### config.mk
export PLATFORM = ihp-sg13g2
export DESIGN_NAME = decode_imm_ctrl_flat
export DESIGN_NICKNAME = d
export VERILOG_FILES = /design/src/rtl/decode_imm_ctrl_pkg.sv /design/src/rtl/decode_imm_ctrl_if.sv /design/src/rtl/decode_imm_ctrl_class.sv /design/src/rtl/decode_imm_ctrl.sv /design/src/flat_wrapper.sv
export SDC_FILE = /design/constraint.sdc
export NUM_CORES = 1
export LEC_CHECK = 0
export BUFFER_PORTS_ARGS = -buffer_cell sg13g2_buf_2
export CAP_MARGIN = 20
export CORE_MARGIN = 20
export CORE_UTILIZATION = 40
export CTS_CLUSTER_SIZE = 6
export DETAILED_ROUTE_END_ITERATION = 8
export GPL_TIMING_DRIVEN = 0
export HOLD_SLACK_MARGIN = 0.05
export PLACE_DENSITY_LB_ADDON = 0.3
export REMOVE_ABC_BUFFERS = 1
export SLEW_MARGIN = 10
export SYNTH_ARGS = -nofsm -noshare
export SYNTH_HDL_FRONTEND = slang
export SYNTH_SLANG_ARGS = --single-unit
### constraint.sdc
create_clock -name clk -period 11 [get_ports clk]
set_clock_uncertainty 0.1 [all_clocks]
set_input_delay 1.65 -clock clk [delete_from_list [all_inputs] [get_ports clk]]
set_output_delay 1.65 -clock clk [all_outputs]
set_load 0.01 [all_outputs]
### src/rtl/decode_imm_ctrl_pkg.sv
// Shared opcode constants, immediate-format and skid-state enums for the decode controller.
package decode_imm_ctrl_pkg;

    localparam logic [6:0] OPC_OP_IMM = 7'b0010011;
    localparam logic [6:0] OPC_LOAD   = 7'b0000011;
    localparam logic [6:0] OPC_STORE  = 7'b0100011;
    localparam logic [6:0] OPC_LUI    = 7'b0110111;
    localparam logic [6:0] OPC_AUIPC  = 7'b0010111;
    localparam logic [6:0] OPC_JALR   = 7'b1100111;
    localparam logic [6:0] OPC_OP     = 7'b0110011;
    localparam logic [6:0] OPC_BRANCH = 7'b1100011;
    localparam logic [6:0] OPC_JAL    = 7'b1101111;

    typedef enum logic [1:0] {
        IMM_I     = 2'b00,
        IMM_SHAMT = 2'b01,
        IMM_S     = 2'b10,
        IMM_U     = 2'b11
    } imm_type_e;

    typedef enum logic [1:0] {
        ST_EMPTY = 2'b00,
        ST_ONE   = 2'b01,
        ST_FULL  = 2'b10
    } skid_state_e;

endpackage

### src/rtl/decode_imm_ctrl_if.sv
// Fetch, immediate-generator and execute-side signals of the decode controller.
// master is the controller's view; slave is the surrounding pipeline's view.
interface decode_imm_ctrl_if #(
    parameter int DATA_WIDTH   = 64,
    parameter int INST_WIDTH   = 32,
    parameter int IMM_TYPE_NUM = 4
);
    localparam int IMM_W = $clog2(IMM_TYPE_NUM);

    logic                  if_valid;
    logic                  if_ready;
    logic [INST_WIDTH-1:0] if_inst;
    logic [DATA_WIDTH-1:0] if_pc;

    logic [INST_WIDTH-1:0] gen_inst;
    logic [IMM_W-1:0]      gen_imm_type;
    logic [DATA_WIDTH-1:0] gen_imm;

    logic                  id_valid;
    logic                  id_ready;
    logic [INST_WIDTH-1:0] id_inst;
    logic [DATA_WIDTH-1:0] id_pc;
    logic [DATA_WIDTH-1:0] id_imm;
    logic                  id_uses_imm;
    logic                  id_illegal;

    modport master (
        input  if_valid, if_inst, if_pc, gen_imm, id_ready,
        output if_ready, gen_inst, gen_imm_type,
               id_valid, id_inst, id_pc, id_imm, id_uses_imm, id_illegal
    );

    modport slave (
        output if_valid, if_inst, if_pc, gen_imm, id_ready,
        input  if_ready, gen_inst, gen_imm_type,
               id_valid, id_inst, id_pc, id_imm, id_uses_imm, id_illegal
    );
endinterface

### src/rtl/decode_imm_ctrl_class.sv
// Pure combinational opcode/funct3 classifier selecting immediate format and operand-B source.
module decode_imm_class
    import decode_imm_ctrl_pkg::*;
(
    input  logic [6:0] opcode_i,
    input  logic [2:0] funct3_i,
    output imm_type_e  imm_type_o,
    output logic       uses_imm_o,
    output logic       illegal_o
);

    always_comb begin
        imm_type_o = IMM_I;
        uses_imm_o = 1'b0;
        illegal_o  = 1'b0;
        case (opcode_i)
            OPC_OP_IMM: begin
                imm_type_o = (funct3_i == 3'b001 || funct3_i == 3'b101) ? IMM_SHAMT : IMM_I;
                uses_imm_o = 1'b1;
            end
            OPC_LOAD, OPC_JALR: begin
                imm_type_o = IMM_I;
                uses_imm_o = 1'b1;
            end
            OPC_STORE: begin
                imm_type_o = IMM_S;
                uses_imm_o = 1'b1;
            end
            OPC_LUI, OPC_AUIPC: begin
                imm_type_o = IMM_U;
                uses_imm_o = 1'b1;
            end
            // Branch offsets are computed by the branch unit, not operand B.
            OPC_OP, OPC_BRANCH, OPC_JAL: begin
                imm_type_o = IMM_I;
                uses_imm_o = 1'b0;
            end
            default: illegal_o = 1'b1;
        endcase
    end

endmodule

### src/rtl/decode_imm_ctrl.sv
// Decode-stage controller: 2-entry skid buffer, opcode classification and immediate-generator drive.
// Optional performance counters enabled by defining DECODE_PERF_EN.
module decode_imm_ctrl
    import decode_imm_ctrl_pkg::*;
#(
    parameter int DATA_WIDTH   = 64,
    parameter int INST_WIDTH   = 32,
    parameter int IMM_TYPE_NUM = 4
)(
    input  logic               clk,
    input  logic               rst,
    input  logic               flush_i,
    decode_imm_ctrl_if.master  bus
`ifdef DECODE_PERF_EN
    ,
    output logic [31:0]        perf_stall_cnt_o,
    output logic [31:0]        perf_illegal_cnt_o
`endif
);

    localparam int IMM_W = $clog2(IMM_TYPE_NUM);

    skid_state_e           state_q, state_d;
    logic [INST_WIDTH-1:0] headInst_q, headInst_d;
    logic [DATA_WIDTH-1:0] headPc_q, headPc_d;
    logic [INST_WIDTH-1:0] skidInst_q, skidInst_d;
    logic [DATA_WIDTH-1:0] skidPc_q, skidPc_d;
    logic                  ifReady_q;

    logic                  headValid;
    logic                  accept;
    logic                  retire;
    imm_type_e             classType;
    logic                  classUsesImm;
    logic                  classIllegal;

    assign headValid = (state_q != ST_EMPTY);
    assign accept    = bus.if_valid && ifReady_q;
    assign retire    = headValid && bus.id_ready;

    always_comb begin
        state_d    = state_q;
        headInst_d = headInst_q;
        headPc_d   = headPc_q;
        skidInst_d = skidInst_q;
        skidPc_d   = skidPc_q;
        // Flush drops any accept; a concurrent retire has already been seen by execute.
        if (flush_i) begin
            state_d    = ST_EMPTY;
            headInst_d = '0;
            headPc_d   = '0;
        end else begin
            case (state_q)
                ST_EMPTY: begin
                    if (accept) begin
                        state_d    = ST_ONE;
                        headInst_d = bus.if_inst;
                        headPc_d   = bus.if_pc;
                    end
                end
                ST_ONE: begin
                    if (accept && retire) begin
                        headInst_d = bus.if_inst;
                        headPc_d   = bus.if_pc;
                    end else if (accept) begin
                        state_d    = ST_FULL;
                        skidInst_d = bus.if_inst;
                        skidPc_d   = bus.if_pc;
                    end else if (retire) begin
                        state_d    = ST_EMPTY;
                        headInst_d = '0;
                        headPc_d   = '0;
                    end
                end
                ST_FULL: begin
                    if (retire) begin
                        state_d    = ST_ONE;
                        headInst_d = skidInst_q;
                        headPc_d   = skidPc_q;
                    end
                end
                default: state_d = ST_EMPTY;
            endcase
        end
    end

    // if_ready is registered from next state so id_ready never reaches it combinationally.
    always_ff @(posedge clk or posedge rst) begin
        if (rst) begin
            state_q    <= ST_EMPTY;
            headInst_q <= '0;
            headPc_q   <= '0;
            skidInst_q <= '0;
            skidPc_q   <= '0;
            ifReady_q  <= 1'b1;
        end else begin
            state_q    <= state_d;
            headInst_q <= headInst_d;
            headPc_q   <= headPc_d;
            skidInst_q <= skidInst_d;
            skidPc_q   <= skidPc_d;
            ifReady_q  <= (state_d != ST_FULL);
        end
    end

    decode_imm_class uClass (
        .opcode_i   (headInst_q[6:0]),
        .funct3_i   (headInst_q[14:12]),
        .imm_type_o (classType),
        .uses_imm_o (classUsesImm),
        .illegal_o  (classIllegal)
    );

    assign bus.if_ready     = ifReady_q;
    assign bus.gen_inst     = headInst_q;
    assign bus.gen_imm_type = headValid ? IMM_W'(classType) : '0;
    assign bus.id_valid     = headValid;
    assign bus.id_inst      = headInst_q;
    assign bus.id_pc        = headPc_q;
    assign bus.id_imm       = bus.gen_imm;
    assign bus.id_uses_imm  = headValid && classUsesImm;
    assign bus.id_illegal   = headValid && classIllegal;

`ifdef DECODE_PERF_EN
    logic [31:0] perfStall_q;
    logic [31:0] perfIllegal_q;

    // Both counters saturate rather than wrap; only reset clears them.
    always_ff @(posedge clk or posedge rst) begin
        if (rst) begin
            perfStall_q   <= '0;
            perfIllegal_q <= '0;
        end else begin
            if (headValid && !bus.id_ready && perfStall_q != 32'hFFFF_FFFF)
                perfStall_q <= perfStall_q + 32'd1;
            if (retire && bus.id_illegal && perfIllegal_q != 32'hFFFF_FFFF)
                perfIllegal_q <= perfIllegal_q + 32'd1;
        end
    end

    assign perf_stall_cnt_o   = perfStall_q;
    assign perf_illegal_cnt_o = perfIllegal_q;
`endif

endmodule
### src/flat_wrapper.sv
// flat-port wrapper written by rule: the top's interface ports become plain ports
module decode_imm_ctrl_flat import decode_imm_ctrl_pkg::*;
#(
    parameter int DATA_WIDTH   = 64,
    parameter int INST_WIDTH   = 32,
    parameter int IMM_TYPE_NUM = 4
)
  (clk, rst, flush_i, bus_if_valid, bus_if_inst, bus_if_pc, bus_gen_imm, bus_id_ready, bus_if_ready, bus_gen_inst, bus_gen_imm_type, bus_id_valid, bus_id_inst, bus_id_pc, bus_id_imm, bus_id_uses_imm, bus_id_illegal);
  decode_imm_ctrl_if #(.DATA_WIDTH(DATA_WIDTH), .INST_WIDTH(INST_WIDTH), .IMM_TYPE_NUM(IMM_TYPE_NUM)) bus_i ();
  input  logic clk;
  input  logic rst;
  input  logic flush_i;
  input wire logic [$bits(bus_i.if_valid)-1:0] bus_if_valid;
  input wire logic [$bits(bus_i.if_inst)-1:0] bus_if_inst;
  input wire logic [$bits(bus_i.if_pc)-1:0] bus_if_pc;
  input wire logic [$bits(bus_i.gen_imm)-1:0] bus_gen_imm;
  input wire logic [$bits(bus_i.id_ready)-1:0] bus_id_ready;
  output wire logic [$bits(bus_i.if_ready)-1:0] bus_if_ready;
  output wire logic [$bits(bus_i.gen_inst)-1:0] bus_gen_inst;
  output wire logic [$bits(bus_i.gen_imm_type)-1:0] bus_gen_imm_type;
  output wire logic [$bits(bus_i.id_valid)-1:0] bus_id_valid;
  output wire logic [$bits(bus_i.id_inst)-1:0] bus_id_inst;
  output wire logic [$bits(bus_i.id_pc)-1:0] bus_id_pc;
  output wire logic [$bits(bus_i.id_imm)-1:0] bus_id_imm;
  output wire logic [$bits(bus_i.id_uses_imm)-1:0] bus_id_uses_imm;
  output wire logic [$bits(bus_i.id_illegal)-1:0] bus_id_illegal;
  assign bus_i.if_valid = bus_if_valid;
  assign bus_i.if_inst = bus_if_inst;
  assign bus_i.if_pc = bus_if_pc;
  assign bus_i.gen_imm = bus_gen_imm;
  assign bus_i.id_ready = bus_id_ready;
  assign bus_if_ready = bus_i.if_ready;
  assign bus_gen_inst = bus_i.gen_inst;
  assign bus_gen_imm_type = bus_i.gen_imm_type;
  assign bus_id_valid = bus_i.id_valid;
  assign bus_id_inst = bus_i.id_inst;
  assign bus_id_pc = bus_i.id_pc;
  assign bus_id_imm = bus_i.id_imm;
  assign bus_id_uses_imm = bus_i.id_uses_imm;
  assign bus_id_illegal = bus_i.id_illegal;
  decode_imm_ctrl #(.DATA_WIDTH(DATA_WIDTH), .INST_WIDTH(INST_WIDTH), .IMM_TYPE_NUM(IMM_TYPE_NUM)) u_core (.clk(clk), .rst(rst), .flush_i(flush_i), .bus(bus_i));
endmodule
### ihp-sg13g2_excerpts/config.mk
# Excerpt of ihp-sg13g2/config.mk
# The design's config.mk overrides what is set with ?=.
export DONT_USE_CELLS += \
sg13g2_lgcp_1 \
sg13g2_sighold \
sg13g2_slgcp_1 \
sg13g2_dfrbp_2
export IO_PLACER_V ?= Metal2
export IO_PLACER_H ?= Metal3
export CORE_MARGIN ?= 17.5
export PLACE_DENSITY ?= 0.65
export MIN_ROUTING_LAYER    ?= Metal2
export MAX_ROUTING_LAYER    ?= Metal5
### ihp-sg13g2_excerpts/tech.lef
# Excerpt of ihp-sg13g2/lef/sg13g2_tech.lef
LAYER Metal2
  TYPE ROUTING ;
  DIRECTION VERTICAL ;
  PITCH 0.48 ;
  WIDTH 0.20 ;
END Metal2
LAYER Metal3
  TYPE ROUTING ;
  DIRECTION HORIZONTAL ;
  PITCH 0.42 ;
  WIDTH 0.20 ;
END Metal3
LAYER Metal4
  TYPE ROUTING ;
  DIRECTION VERTICAL ;
  PITCH 0.48 ;
  WIDTH 0.20 ;
END Metal4
LAYER Metal5
  TYPE ROUTING ;
  DIRECTION HORIZONTAL ;
  PITCH 0.42 ;
  WIDTH 0.20 ;
END Metal5
# Excerpt of ihp-sg13g2/lef/sg13g2_stdcell.lef
SITE CoreSite
  CLASS CORE ;
  SIZE 0.48 BY 3.78 ;
END CoreSite
### ihp-sg13g2_excerpts/setRC.tcl
# Excerpt of ihp-sg13g2/setRC.tcl
# Resistance in kohm and capacitance in pF, per um of wire. Final timing uses extracted values instead.
set_layer_rc -layer Metal2 -resistance 2.53519E-03 -capacitance 1.69121E-04
set_layer_rc -layer Metal3 -resistance 1.54329E-03 -capacitance 1.82832E-04
set_layer_rc -layer Metal4 -resistance 6.31424E-04 -capacitance 1.66454E-04
set_layer_rc -layer Metal5 -resistance 6.84051E-04 -capacitance 8.57431E-05
set_wire_rc -signal -resistance 2.07259E-03 -capacitance 1.73072E-04
set_wire_rc -clock -resistance 2.48603E-03 -capacitance 1.44812E-04
### ihp-sg13g2_excerpts/cells.lib
/* An excerpt, not the whole library; the values are those that the flow read. It holds, for a
   selection of cell families, the type with the most total area after synthesis (run 1). Some cells
   of the worst setup path after synthesis (run 1) are included. Some of that path's arcs have their
   delay table, in full. Other cells, attributes and tables are omitted. */
/* ihp-sg13g2/lib/sg13g2_stdcell_typ_1p20V_25C.lib */
library (sg13g2_stdcell_typ_1p20V_25C) {
  delay_model : table_lookup;
  capacitive_load_unit (1,pf);
  leakage_power_unit : "1pW";
  time_unit : "1ns";
  voltage_unit : "1V";
  nom_temperature : 25;
  nom_voltage : 1.2;
  operating_conditions (sg13g2_stdcell_typ_1p20V_25C) {
    process : 1;
    temperature : 25;
    voltage : 1.2;
  }
  lu_table_template (TIMING_DELAY_7x7ds1) {
    variable_1 : input_net_transition;
    variable_2 : total_output_net_capacitance;
  }
  cell (sg13g2_a21oi_1) {
    area : 9.072;
    cell_leakage_power : 114.477;
    pin (Y) {
      direction : "output";
      function : "!((A1*A2)+B1)";
      max_capacitance : 0.3;
    }
    pin (A1) {
      direction : "input";
      capacitance : 0.00301392;
    }
    pin (A2) {
      direction : "input";
      capacitance : 0.00304949;
    }
    pin (B1) {
      direction : "input";
      capacitance : 0.00287829;
    }
  }
  cell (sg13g2_buf_1) {
    area : 7.2576;
    pin (X) {
      direction : "output";
      function : "A";
      max_capacitance : 0.3;
      timing () {
        related_pin : "A";
        timing_sense : positive_unate;
        timing_type : combinational;
        cell_rise (TIMING_DELAY_7x7ds1) {
          index_1 ("0.0186, 0.0966, 0.174, 0.3294, 0.6408, 1.263, 2.5074");
          index_2 ("0.001, 0.0234, 0.039, 0.0648, 0.108, 0.18, 0.3");
          values ( \
            "0.0497009, 0.115315, 0.158891, 0.230819, 0.350969, 0.551218, 0.884669", \
            "0.0829743, 0.149228, 0.192875, 0.26469, 0.385024, 0.585176, 0.91895", \
            "0.103788, 0.170779, 0.214343, 0.286279, 0.406452, 0.606907, 0.940268", \
            "0.132908, 0.202704, 0.246186, 0.317797, 0.437829, 0.63809, 0.971759", \
            "0.172056, 0.249008, 0.292117, 0.363637, 0.483223, 0.683356, 1.01661", \
            "0.224761, 0.315172, 0.358203, 0.429152, 0.5489, 0.747993, 1.08054", \
            "0.295565, 0.406667, 0.45348, 0.525325, 0.64542, 0.845755, 1.1786" \
          );
        }
      }
    }
    pin (A) {
      direction : "input";
      capacitance : 0.00226339;
    }
  }
  cell (sg13g2_dfrbpq_1) {
    area : 48.9888;
    cell_leakage_power : 510.516;
    pin (Q) {
      direction : "output";
      function : "IQ";
      max_capacitance : 0.3;
    }
    pin (CLK) {
      direction : "input";
      capacitance : 0.00276968;
    }
    pin (D) {
      direction : "input";
      capacitance : 0.00141962;
    }
    pin (RESET_B) {
      direction : "input";
      capacitance : 0.00508666;
    }
    ff (IQ,IQN) {
      clear : "RESET_B'";
      clocked_on : "CLK";
      next_state : "D";
    }
  }
  cell (sg13g2_mux2_1) {
    area : 18.144;
    cell_leakage_power : 246.339;
    pin (X) {
      direction : "output";
      function : "(!S*A0)+(S*A1)";
      max_capacitance : 0.3;
    }
    pin (A0) {
      direction : "input";
      capacitance : 0.00278055;
    }
    pin (A1) {
      direction : "input";
      capacitance : 0.00288461;
    }
    pin (S) {
      direction : "input";
      capacitance : 0.00505031;
    }
  }
}
# After elaboration in Yosys (flattened, before gate mapping)
# Index checks and enable logic that the tools add are counted.
[word_totals]
reg_bits = 195
output_inout_bits = 198
[classes]
n_eq_ne = 18
n_mux = 26
bitwise = 2
reduce_logical = 14
[ops]
columns = ["operator", "n"]
rows = [
  ["64-bit 2-to-1 mux", 6],
  ["32-bit 2-to-1 mux", 6],
  ["64-bit case mux with 3 select lines", 1],
  ["32-bit case mux with 3 select lines", 1],
  ["7-bit by 6-bit equality test with 1-bit output, second input constant", 3],
  ["7-bit equality test, second input constant", 3],
  ["7-bit by 5-bit equality test with 1-bit output, second input constant", 2],
  ["2-bit 2-to-1 mux", 7],
  ["2-bit case mux with 3 select lines", 2],
  ["9-bit OR reduction", 1],
  ["7-bit by 2-bit equality test with 1-bit output, second input constant", 1],
  ["3-bit by 2-bit != test with 1-bit output, second input constant", 2],
  ["6-bit OR reduction", 1],
  ["1-bit logical AND", 5],
  ["5-bit AND reduction", 1],
  ["4-bit by 2-bit != test with 1-bit output, second input constant", 1],
  ["4-bit != test, second input constant", 1],
  ["4-bit AND reduction", 1],
  ["4-bit nonzero test", 1],
  ["3-bit by 1-bit equality test with 1-bit output, second input constant", 1],
  ["3-bit equality test, second input constant", 1],
  ["1-bit 2-to-1 mux", 3],
  ["2-bit by 1-bit equality test with 1-bit output, second input constant", 1],
  ["2-bit equality test, second input constant", 1],
  ["other kinds (6)", 7],
]

# Logic depth before layout (Yosys ltp)
# Gate-level depths: netlist (run 1).
[depth]
word_depth = 8
ltp_mapped = 8
depth_no_buf = 4

# By module
# From an unflattened synthesis (run 1), not the netlist that was laid out.
[unflattened]
hier_cells = 876
area_unflattened_um2 = 17436.3
[by_module_without_submodules]
columns = ["mod", "instances", "cells_per_inst", "area_per_inst_um2"]
rows = [
  ["decode_imm_ctrl", 1, 855, 17222.2],
  ["decode_imm_class", 1, 21, 214.1],
]

# Worst setup path before layout (run 1)
# OpenSTA, ideal clock, no wires.
[synth_timing]
path_kind = "input to output"
startpoint = "in bus_gen_imm[0]"
endpoint = "out bus_id_imm[0]"
arrival_ns = 1.718
path_slack_ns = 7.532
cell_stages = 1
cell_sequence = "buf_1"
[synth_rtl]
columns = ["element", "line_no", "source"]
rows = [
  ["start: declaration", "flat_wrapper.sv:16", "input wire logic [$bits(bus_i.gen_imm)-1:0] bus_gen_imm;"],
  ["end: declaration", "flat_wrapper.sv:24", "output wire logic [$bits(bus_i.id_imm)-1:0] bus_id_imm;"],
]
# No word-level cell between the ends.

# Final worst setup path (run 1)
[layout_timing]
startpoint = "in bus_gen_imm[61]"
endpoint = "out bus_id_imm[61]"
# No word-level cell between the ends.

# The excerpt's cells in the synthesized netlist (run 1)
[synth_cell_usage]
columns = ["lib_cell", "n", "total_area_um2"]
rows = [
  ["dfrbpq_1", 195, 9552.8],
  ["mux2_1", 97, 1760.0],
  ["a21oi_1", 101, 916.3],
  ["buf_1", 113, 820.1],
  ["types not in the excerpt (20)", 383, 3851.9],
  ["total", 889, 16901.0],
]

# Cell delays on the worst setup path before layout (run 1)
# OpenSTA, ideal clock, no wires.
[synth_launch]
path_kind = "input to output"
port_arrival_ns = 1.6500
[synth_path_arcs]
columns = ["lib_cell", "arc", "edge_in_out", "in_slew_ns", "fanout", "load_pF", "cell_delay_ns"]
rows = [
  ["buf_1", "A to X", "rise to rise", 0.0000, 1, 0.0100, 0.0681],
]
[synth_path_end]
arrival_ns = 1.7181
required_ns = 9.2500
path_slack_ns = 7.5319

==> results.yml, run 1 <==
cells_and_area:
  n_antenna_cell: 0
  layout.nets: 1306
  design_area_um2: 19800
  fin_util_pct: 48.3
  syn_to_final_growth_pct: 17.3
  drive_above_1_share_pct: 25.0
clock_tree:
  clock_sinks: 195
  cts_made_buffers: 49
  cts_max_level: 5
  tritoncts: "done"
  cts_hold_buffers: 0
  clock_path_buffers: 3
  cts-root-buf: "buf_8"
  cts_resized: 0
  cts_setup_buffers: 0
  clk_pin_slew_ns: 0.03
  clk_latency_ns: 0.37
global_routing:
  grt_max_degree: 17
  gr-total-overflow: 0
  antenna_found_initial: 0
  grt_pass1_wl_um: 62400
  grt_use_total_pct: 9.22
  grt_pass1_vias: 7887
synthesis:
  synth_top_cell_area_share_pct: 56.5
  syn-mean-instance-area_um2: 19.0
  synth_top_cells_by_area: "dfrbpq_1 (57%), mux2_1 (10%), a21oi_1 (5.4%)"
  ys_seq_area_share_pct: 56.5
  synthCells: 889
  synth-seq-cells: 195
  synth_top_flop_cell: "dfrbpq_1"
  synth_area_leader_cell: "dfrbpq_1"
  syn_area_um2: 16900
  synthDistinctLibCells: 24
  yosys_warnings: 1
detailed_routing:
  dr.pass1.iters: 4
  ant_nets: 0
  metal3_length_um: 21300
  viasPerCell: 6.31
  wire_per_inst_um: 37.4
  drt_wl_total_um: 42700
  wl_metal2_um: 19600
  drt_iter0_drc: 317
  dr_total_vias: 7211
  drc: 0
  wl_metal4_um: 300
flow_run:
  maxCapViolations: 0
floorplanning:
  die_h_um: 246
  start_util_pct: 41.2
  fp.dieArea_um2: 60300
  core_um2: 41100
  nWellTaps: 0
  die_w_um: 246
  rows: 53
  io_pins: 363
timing:
  finalCritPeriodShare_pct: 30.9
  hold_viol_final: 0
  worst_slew_pin_slew_ns: 0.280
  fin_crit_ns: 3.40
  drv_fanout: 1
  setup_violations: 0
  final_max_slew_viol_count: 0
  max_freq_mhz: 294
  rsz0062_at_grt: "false"
  relSlewSlack_pct: 88.8
  fin_tns_setup_ns: 0
pwr:
  vdd_ir_drop_max_v: 0.00115
  p_total_mw: 2.02
  leakage_nw: 1460
  pwr_density_cell_nw_per_um2: 102
worst_hold_path:
  hold_path_class: "reg -> reg"
critical_path:
  startpoint_type: "input port"
  cp_max_fo: 1
  cp_data_arrival_time_ns: 1.65
  cp-end-kind: "output pin"
  crit_type: "in -> out"
  cp_data_required_time_ns: 9.25
outcome:
  violations: "max-fanout violations"
  run_status: "complete, but fails checks"
placed_design:
  place.gp.congestion: 0.578
  hpwl_um: 33500
  port_buffers: 234
  placed_cell_area_um2: 18300
[flip-flops by register name, indices dropped and copies added, names as in the netlist]
name,flops
u_core.bus.id_pc,64
u_core.skidInst_q,32
u_core.bus.if_ready,1
u_core.bus.gen_inst,32
u_core.state_q,2
u_core.skidPc_q,64
[cell type report]
type                            instances  area [um^2]
Multi-Input combinational cell        519         5610
Clock inverter                          3         16.3
Fill cell                            2389        21200
Clock buffer                           49         1500
Timing Repair Buffer                  367         3090
Sequential cell                       195         9550
Inverter                                9         49.0
[Yosys cell counts, types with 3 or more instances]
cell and instances:
buf_16 4, nand2_1 3, a22oi_1 3, buf_1 113, buf_8 14, o21ai_1 101, dfrbpq_1 195, inv_1 9
a21oi_1 101, mux2_1 97, nor2b_1 100, buf_2 27, nand3_1 96, buf_4 8, nor2_1 4, nor3_1 3
[worst paths after layout]
path                                             startpoint                          endpoint  slack, ns  cells after the start
max                                         bus_gen_imm[61]                    bus_id_imm[61]       7.60                      0
min                        u_core.bus.id_pc[37]$_DFFE_PP0P_  u_core.bus.id_pc[37]$_DFFE_PP0P_       0.18                      2
max reg2reg                     u_core.state_q[1]$_DFF_PP0_  u_core.bus.id_pc[35]$_DFFE_PP0P_       8.49                     11
min reg2reg                u_core.bus.id_pc[37]$_DFFE_PP0P_  u_core.bus.id_pc[37]$_DFFE_PP0P_       0.18                      2
max in group asynchronous                               rst  u_core.bus.id_pc[17]$_DFFE_PP0P_       8.24                      7
min in group asynchronous                               rst   u_core.skidPc_q[55]$_DFFE_PP0P_       1.74                      4
[cell families (layout without fill, tap and decap cells)]
family,count (synthesis),count (layout),share of synthesized area [%]
muxes,97,97,10.4
AOI/OAI and AO/OA,205,205,11.0
buffers and inverters,175,428,10.3
and+or+nand+nor,217,217,11.7
DFF,195,195,56.5
[per-layer routing]
layer / GRT usage, % / part of all wire (%) / vias to the layer above
Metal1: - / - / 3637
Metal2: 19.4 / 46 / 3448
Metal3: 16.4 / 50 / 90
Metal4: 0.0575 / 0.70 / 36
Metal5: 1.12 / 3.4 / -
[report_power, final]
part | switching [mW] | total (mW) | internal [mW]
clock | 0.223 | 0.656 | 0.432
sequential | 0.0433 | 1.18 | 1.13
combinational | 0.0899 | 0.190 | 0.0996
[cells in the final DEF (no fill, tap or decap), drive strengths merged]
master  Yosys  layout
nor2b     101     101
nor4        2       2
and3        2       2
dfrbpq    195     195
mux2       97      97
nor3        3       3
inv         9      12
nand3b      1       1
o21ai     101     101
buf       166     416
a22oi       3       3
nand3      96      96
a21oi     101     101
nand2       3       3
and2        2       2
nand2b      2       2
nor2        5       5
[per-stage QoR]
step | cells | hold WS [ns] | worst slack (ns)
global placement | 957 | 0.174 | 2.89
global route | 1142 | 0.199 | 7.59
finish | 1142 | 0.184 | 7.60
floorplan | 723 | 0.192 | 5.74
CTS | 1142 | 0.187 | 7.60
detailed placement | 1090 | 0.180 | 7.49
No activity file was read; power rests on OpenSTA's default activity.
==> run 2, diff against run 1 <==
--- a/config.mk
+++ b/config.mk
@@ -5,6 +5,7 @@
 export SDC_FILE = /design/constraint.sdc
 export NUM_CORES = 1
 export LEC_CHECK = 0
+export ABC_AREA = 1
 export BUFFER_PORTS_ARGS = -buffer_cell sg13g2_buf_2
 export CAP_MARGIN = 20
 export CORE_MARGIN = 20
==> constraint.sdc (replaced) <==
create_clock -name clk -period 2.9 [get_ports clk]
set_clock_uncertainty 0.1 [all_clocks]
set_input_delay 0.435 -clock clk [delete_from_list [all_inputs] [get_ports clk]]
set_output_delay 0.435 -clock clk [all_outputs]
set_load 0.01 [all_outputs]
==> run 2 against run 1 <==
The flow still finishes with violations (max-fanout violations); register-to-register slack worse by 7.8 ns; routed wire length grew 14%; die area is 5.8% higher; critical path depth increased by 12; total power rose to 3.9 times the previous value; first-iteration DRC count increased by 49%; non-clock buffer count grew 13; clock power grew to 3.8 times the previous value; area after synthesis rose by 7.0%; global-route usage rose by 0.63 points; combinational power rose to 4.6 times the previous value; synthesized cell count increased by 23%; critical endpoint is now u_core.bus.id_pc[39]$_DFFE_PP0P_; largest cell class unchanged; largest power group unchanged.
==> results.yml, run 2 <==
synthesis:
  synth_compound_area_share_pct: 0.151
  synth_common_cells: "nand2_1 (357), nand3_1 (196), dfrbpq_1 (195), buf_1 (125), mux2_1 (96)"
  synth_top_cell_area_share_pct: 52.8
  ys_seq_area_share_pct: 52.8
  synthDistinctLibCells: 22
  synth-xor-area-share_pct: 0.0803
  synth_comb_area_leader: "simple AND/OR/NAND/NOR gates"
  synth_area_leader_cell: "dfrbpq_1"
  synth_most_common_cell: "nand2_1"
  synth-simple-area-share_pct: 27.6
  synth_mux_area_share_pct: 9.63
  synth_top_flop_cell: "dfrbpq_1"
  synthCells: 1093
  syn-mean-instance-area_um2: 16.5
  synth-seq-cells: 195
  yosys_warnings: 1
  synth_top_cells_by_area: "dfrbpq_1 (53%), nand2_1 (14%), nand3_1 (9.8%)"
  syn_area_um2: 18100
detailed_routing:
  dr_total_vias: 8263
  drt_wl_total_um: 48500
  wire_per_inst_um: 35.8
  viasPerCell: 6.10
  ant_nets: 0
  wl_metal2_um: 23700
  dr.pass1.iters: 5
  drt_iter0_drc: 471
  wl_metal4_um: 652
  metal3_length_um: 22700
  drc: 0
clock_tree:
  cts_setup_buffers: 0
  clk_pin_slew_ns: 0.03
  tritoncts: "done"
  cts_hold_buffers: 0
  cts_made_buffers: 49
  clk_latency_ns: 0.38
  cts_max_level: 5
  clock_sinks: 195
  clock_path_buffers: 3
  cts_resized: 0
  cts-root-buf: "buf_8"
critical_path:
  cp_data_required_time_ns: 3.05
  cp_max_fo: 8
  r2r-start: "u_core.state_q[1]$_DFF_PP0_"
  cp-end-kind: "flip-flop"
  reg2reg_slack_ns: 0.73
  startpoint_type: "flip-flop"
  reg2regPathDepth: 12
  reg2reg_to: "u_core.bus.id_pc[39]$_DFFE_PP0P_"
  cp_data_arrival_time_ns: 2.32
  crit_type: "reg -> reg"
  startpoint: "u_core.state_q[1]$_DFF_PP0_"
floorplanning:
  die_w_um: 253
  start_util_pct: 41.0
  die_h_um: 253
  fp.dieArea_um2: 63800
  rows: 55
  nWellTaps: 0
  core_um2: 44100
  io_pins: 363
timing:
  holdWs_ns: 0.133
  final_max_slew_viol_count: 0
  max_freq_mhz: 461
  worst_slew_pin_slew_ns: 0.309
  fin_crit_ns: 2.17
  drv_fanout: 1
  hold_viol_final: 0
  setup_violations: 0
  rsz0062_at_grt: "false"
  relSlewSlack_pct: 87.7
  finalCritPeriodShare_pct: 74.9
global_routing:
  grt_use_total_pct: 9.85
  grt_max_degree: 17
  grt_pass1_vias: 8905
  gr-total-overflow: 0
  antenna_found_initial: 0
  grt_pass1_wl_um: 70500
cells_and_area:
  layout_common_cells: "nand2_1 (357), buf_2 (234), nand3_1 (196)"
  design_area_um2: 21100
  syn_to_final_growth_pct: 16.8
  layout.cells.non_filler: 1354
  fin_util_pct: 47.9
  n_antenna_cell: 0
  layout.nets: 1518
  mostFrequentLayoutCell: "nand2_1"
  drive_above_1_share_pct: 24.3
pwr:
  combPwrFrac_pct: 11.1
  vdd_ir_drop_max_v: 0.0129
  leakage_nw: 1570
  internal-power_mw: 6.44
  pwr_density_cell_nw_per_um2: 375
  pwr-share-seq_pct: 57.4
  clkPwrFrac_pct: 31.5
  p_sw_share_pct: 18.7
  p_switching_mw: 1.49
worst_hold_path:
  hold_path_class: "in -> reg"
  min_path_cells: 2
  min-delay-start: "flush_i"
  holdPathEnd: "u_core.state_q[0]$_DFF_PP0_"
outcome:
  violations: "max-fanout violations"
  run_status: "complete, but fails checks"
placed_design:
  place.gp.congestion: 0.574
  placed_cell_area_um2: 19600
  numPlacedInstances: 1302
  hpwl_um: 37300
  port_buffers: 234
flow_run:
  maxCapViolations: 0
==> run 2: changes by cell type after synthesis, moves of 3 or more <==
cell	before	now
a21oi_1	101	3
a22oi_1	3	0
buf_1	113	125
buf_4	8	4
buf_8	14	10
inv_1	9	12
nand2_1	3	357
nand2_2	0	41
nand3_1	96	196
nor2_1	4	8
nor2b_1	100	1
o21ai_1	101	0
==> run 2: layout make-up <==
cell class              count  area (um^2)
fillers                  2598        23000
inverters                  13         72.6
flip-flops and latches    195         9550
clock buffers              49         1500
multi-input cells         714         6780
clock inverters             3         16.3
repair buffers            380         3180
==> run 2: worst max path at each step <==
stage | endpoint | slack, ns | cells after the start
final | u_core.bus.id_pc[39]$_DFFE_PP0P_ | 0.73 | 12
after global routing | u_core.bus.id_pc[39]$_DFFE_PP0P_ | 0.55 | 12
after CTS | u_core.bus.id_pc[39]$_DFFE_PP0P_ | 0.71 | 12
after detailed placement | u_core.bus.id_pc[39]$_DFFE_PP0P_ | 0.56 | 12
after global placement | u_core.skidInst_q[19]$_DFFE_PP0P_ | -3.34 | 4
after floorplan | u_core.skidInst_q[0]$_DFFE_PP0P_ | -1.28 | 3
==> run 2: cells by family after synthesis <==
kind of cell	after synthesis
multiplexers	96
AO/OA/AOI/OAI	3
flip-flops	195
XOR/XNOR	1
buffers and inverters	184
AND/OR/NAND/NOR	614
==> run 2: power by group through the flow <==
stage,logic (mW),registers (mW),clock network (mW)
CTS,0.891,4.55,2.52
global route,0.971,4.59,2.65
finish,0.880,4.55,2.49
floorplan,0.509,4.61,0
detailed placement,0.884,4.58,0
global placement,0.906,4.63,0
==> run 2: through the flow <==
| stage | power (mW) | setup slack (ns) | setup TNS (ns) |
|---|---|---|---|
| after global placement | 5.53 | -3.34 | -1109.15 |
| after global routing | 8.21 | 0.550 | 0 |
| final | 7.93 | 0.729 | 0 |
| after CTS | 7.96 | 0.713 | 0 |
| after floorplan | 5.12 | -1.28 | -381.07 |
| after detailed placement | 5.46 | 0.560 | 0 |
==> run 2: routing by layer <==
layer   vias to the layer above  track usage [%]  share of wire [%]
Metal5                        -             1.11                3.1
Metal4                       30           0.0676                1.3
Metal3                      138             16.4                 47
Metal2                     3956             22.3                 49
Metal1                     4139                -                  -
==> run 2: worst max-delay path, stage by stage, from the launching register on <==
cell and delay [ns]:
dfrbpq_1 0.21, nor2_2 0.13, nor2_2 0.07, nor2b_2 0.07, nand2_2 0.09, buf_1 0.20, buf_1 0.19, nor2_2 0.13
buf_1 0.18, buf_1 0.25, buf_1 0.26, nand2_1 0.11, nand2_1 0.04
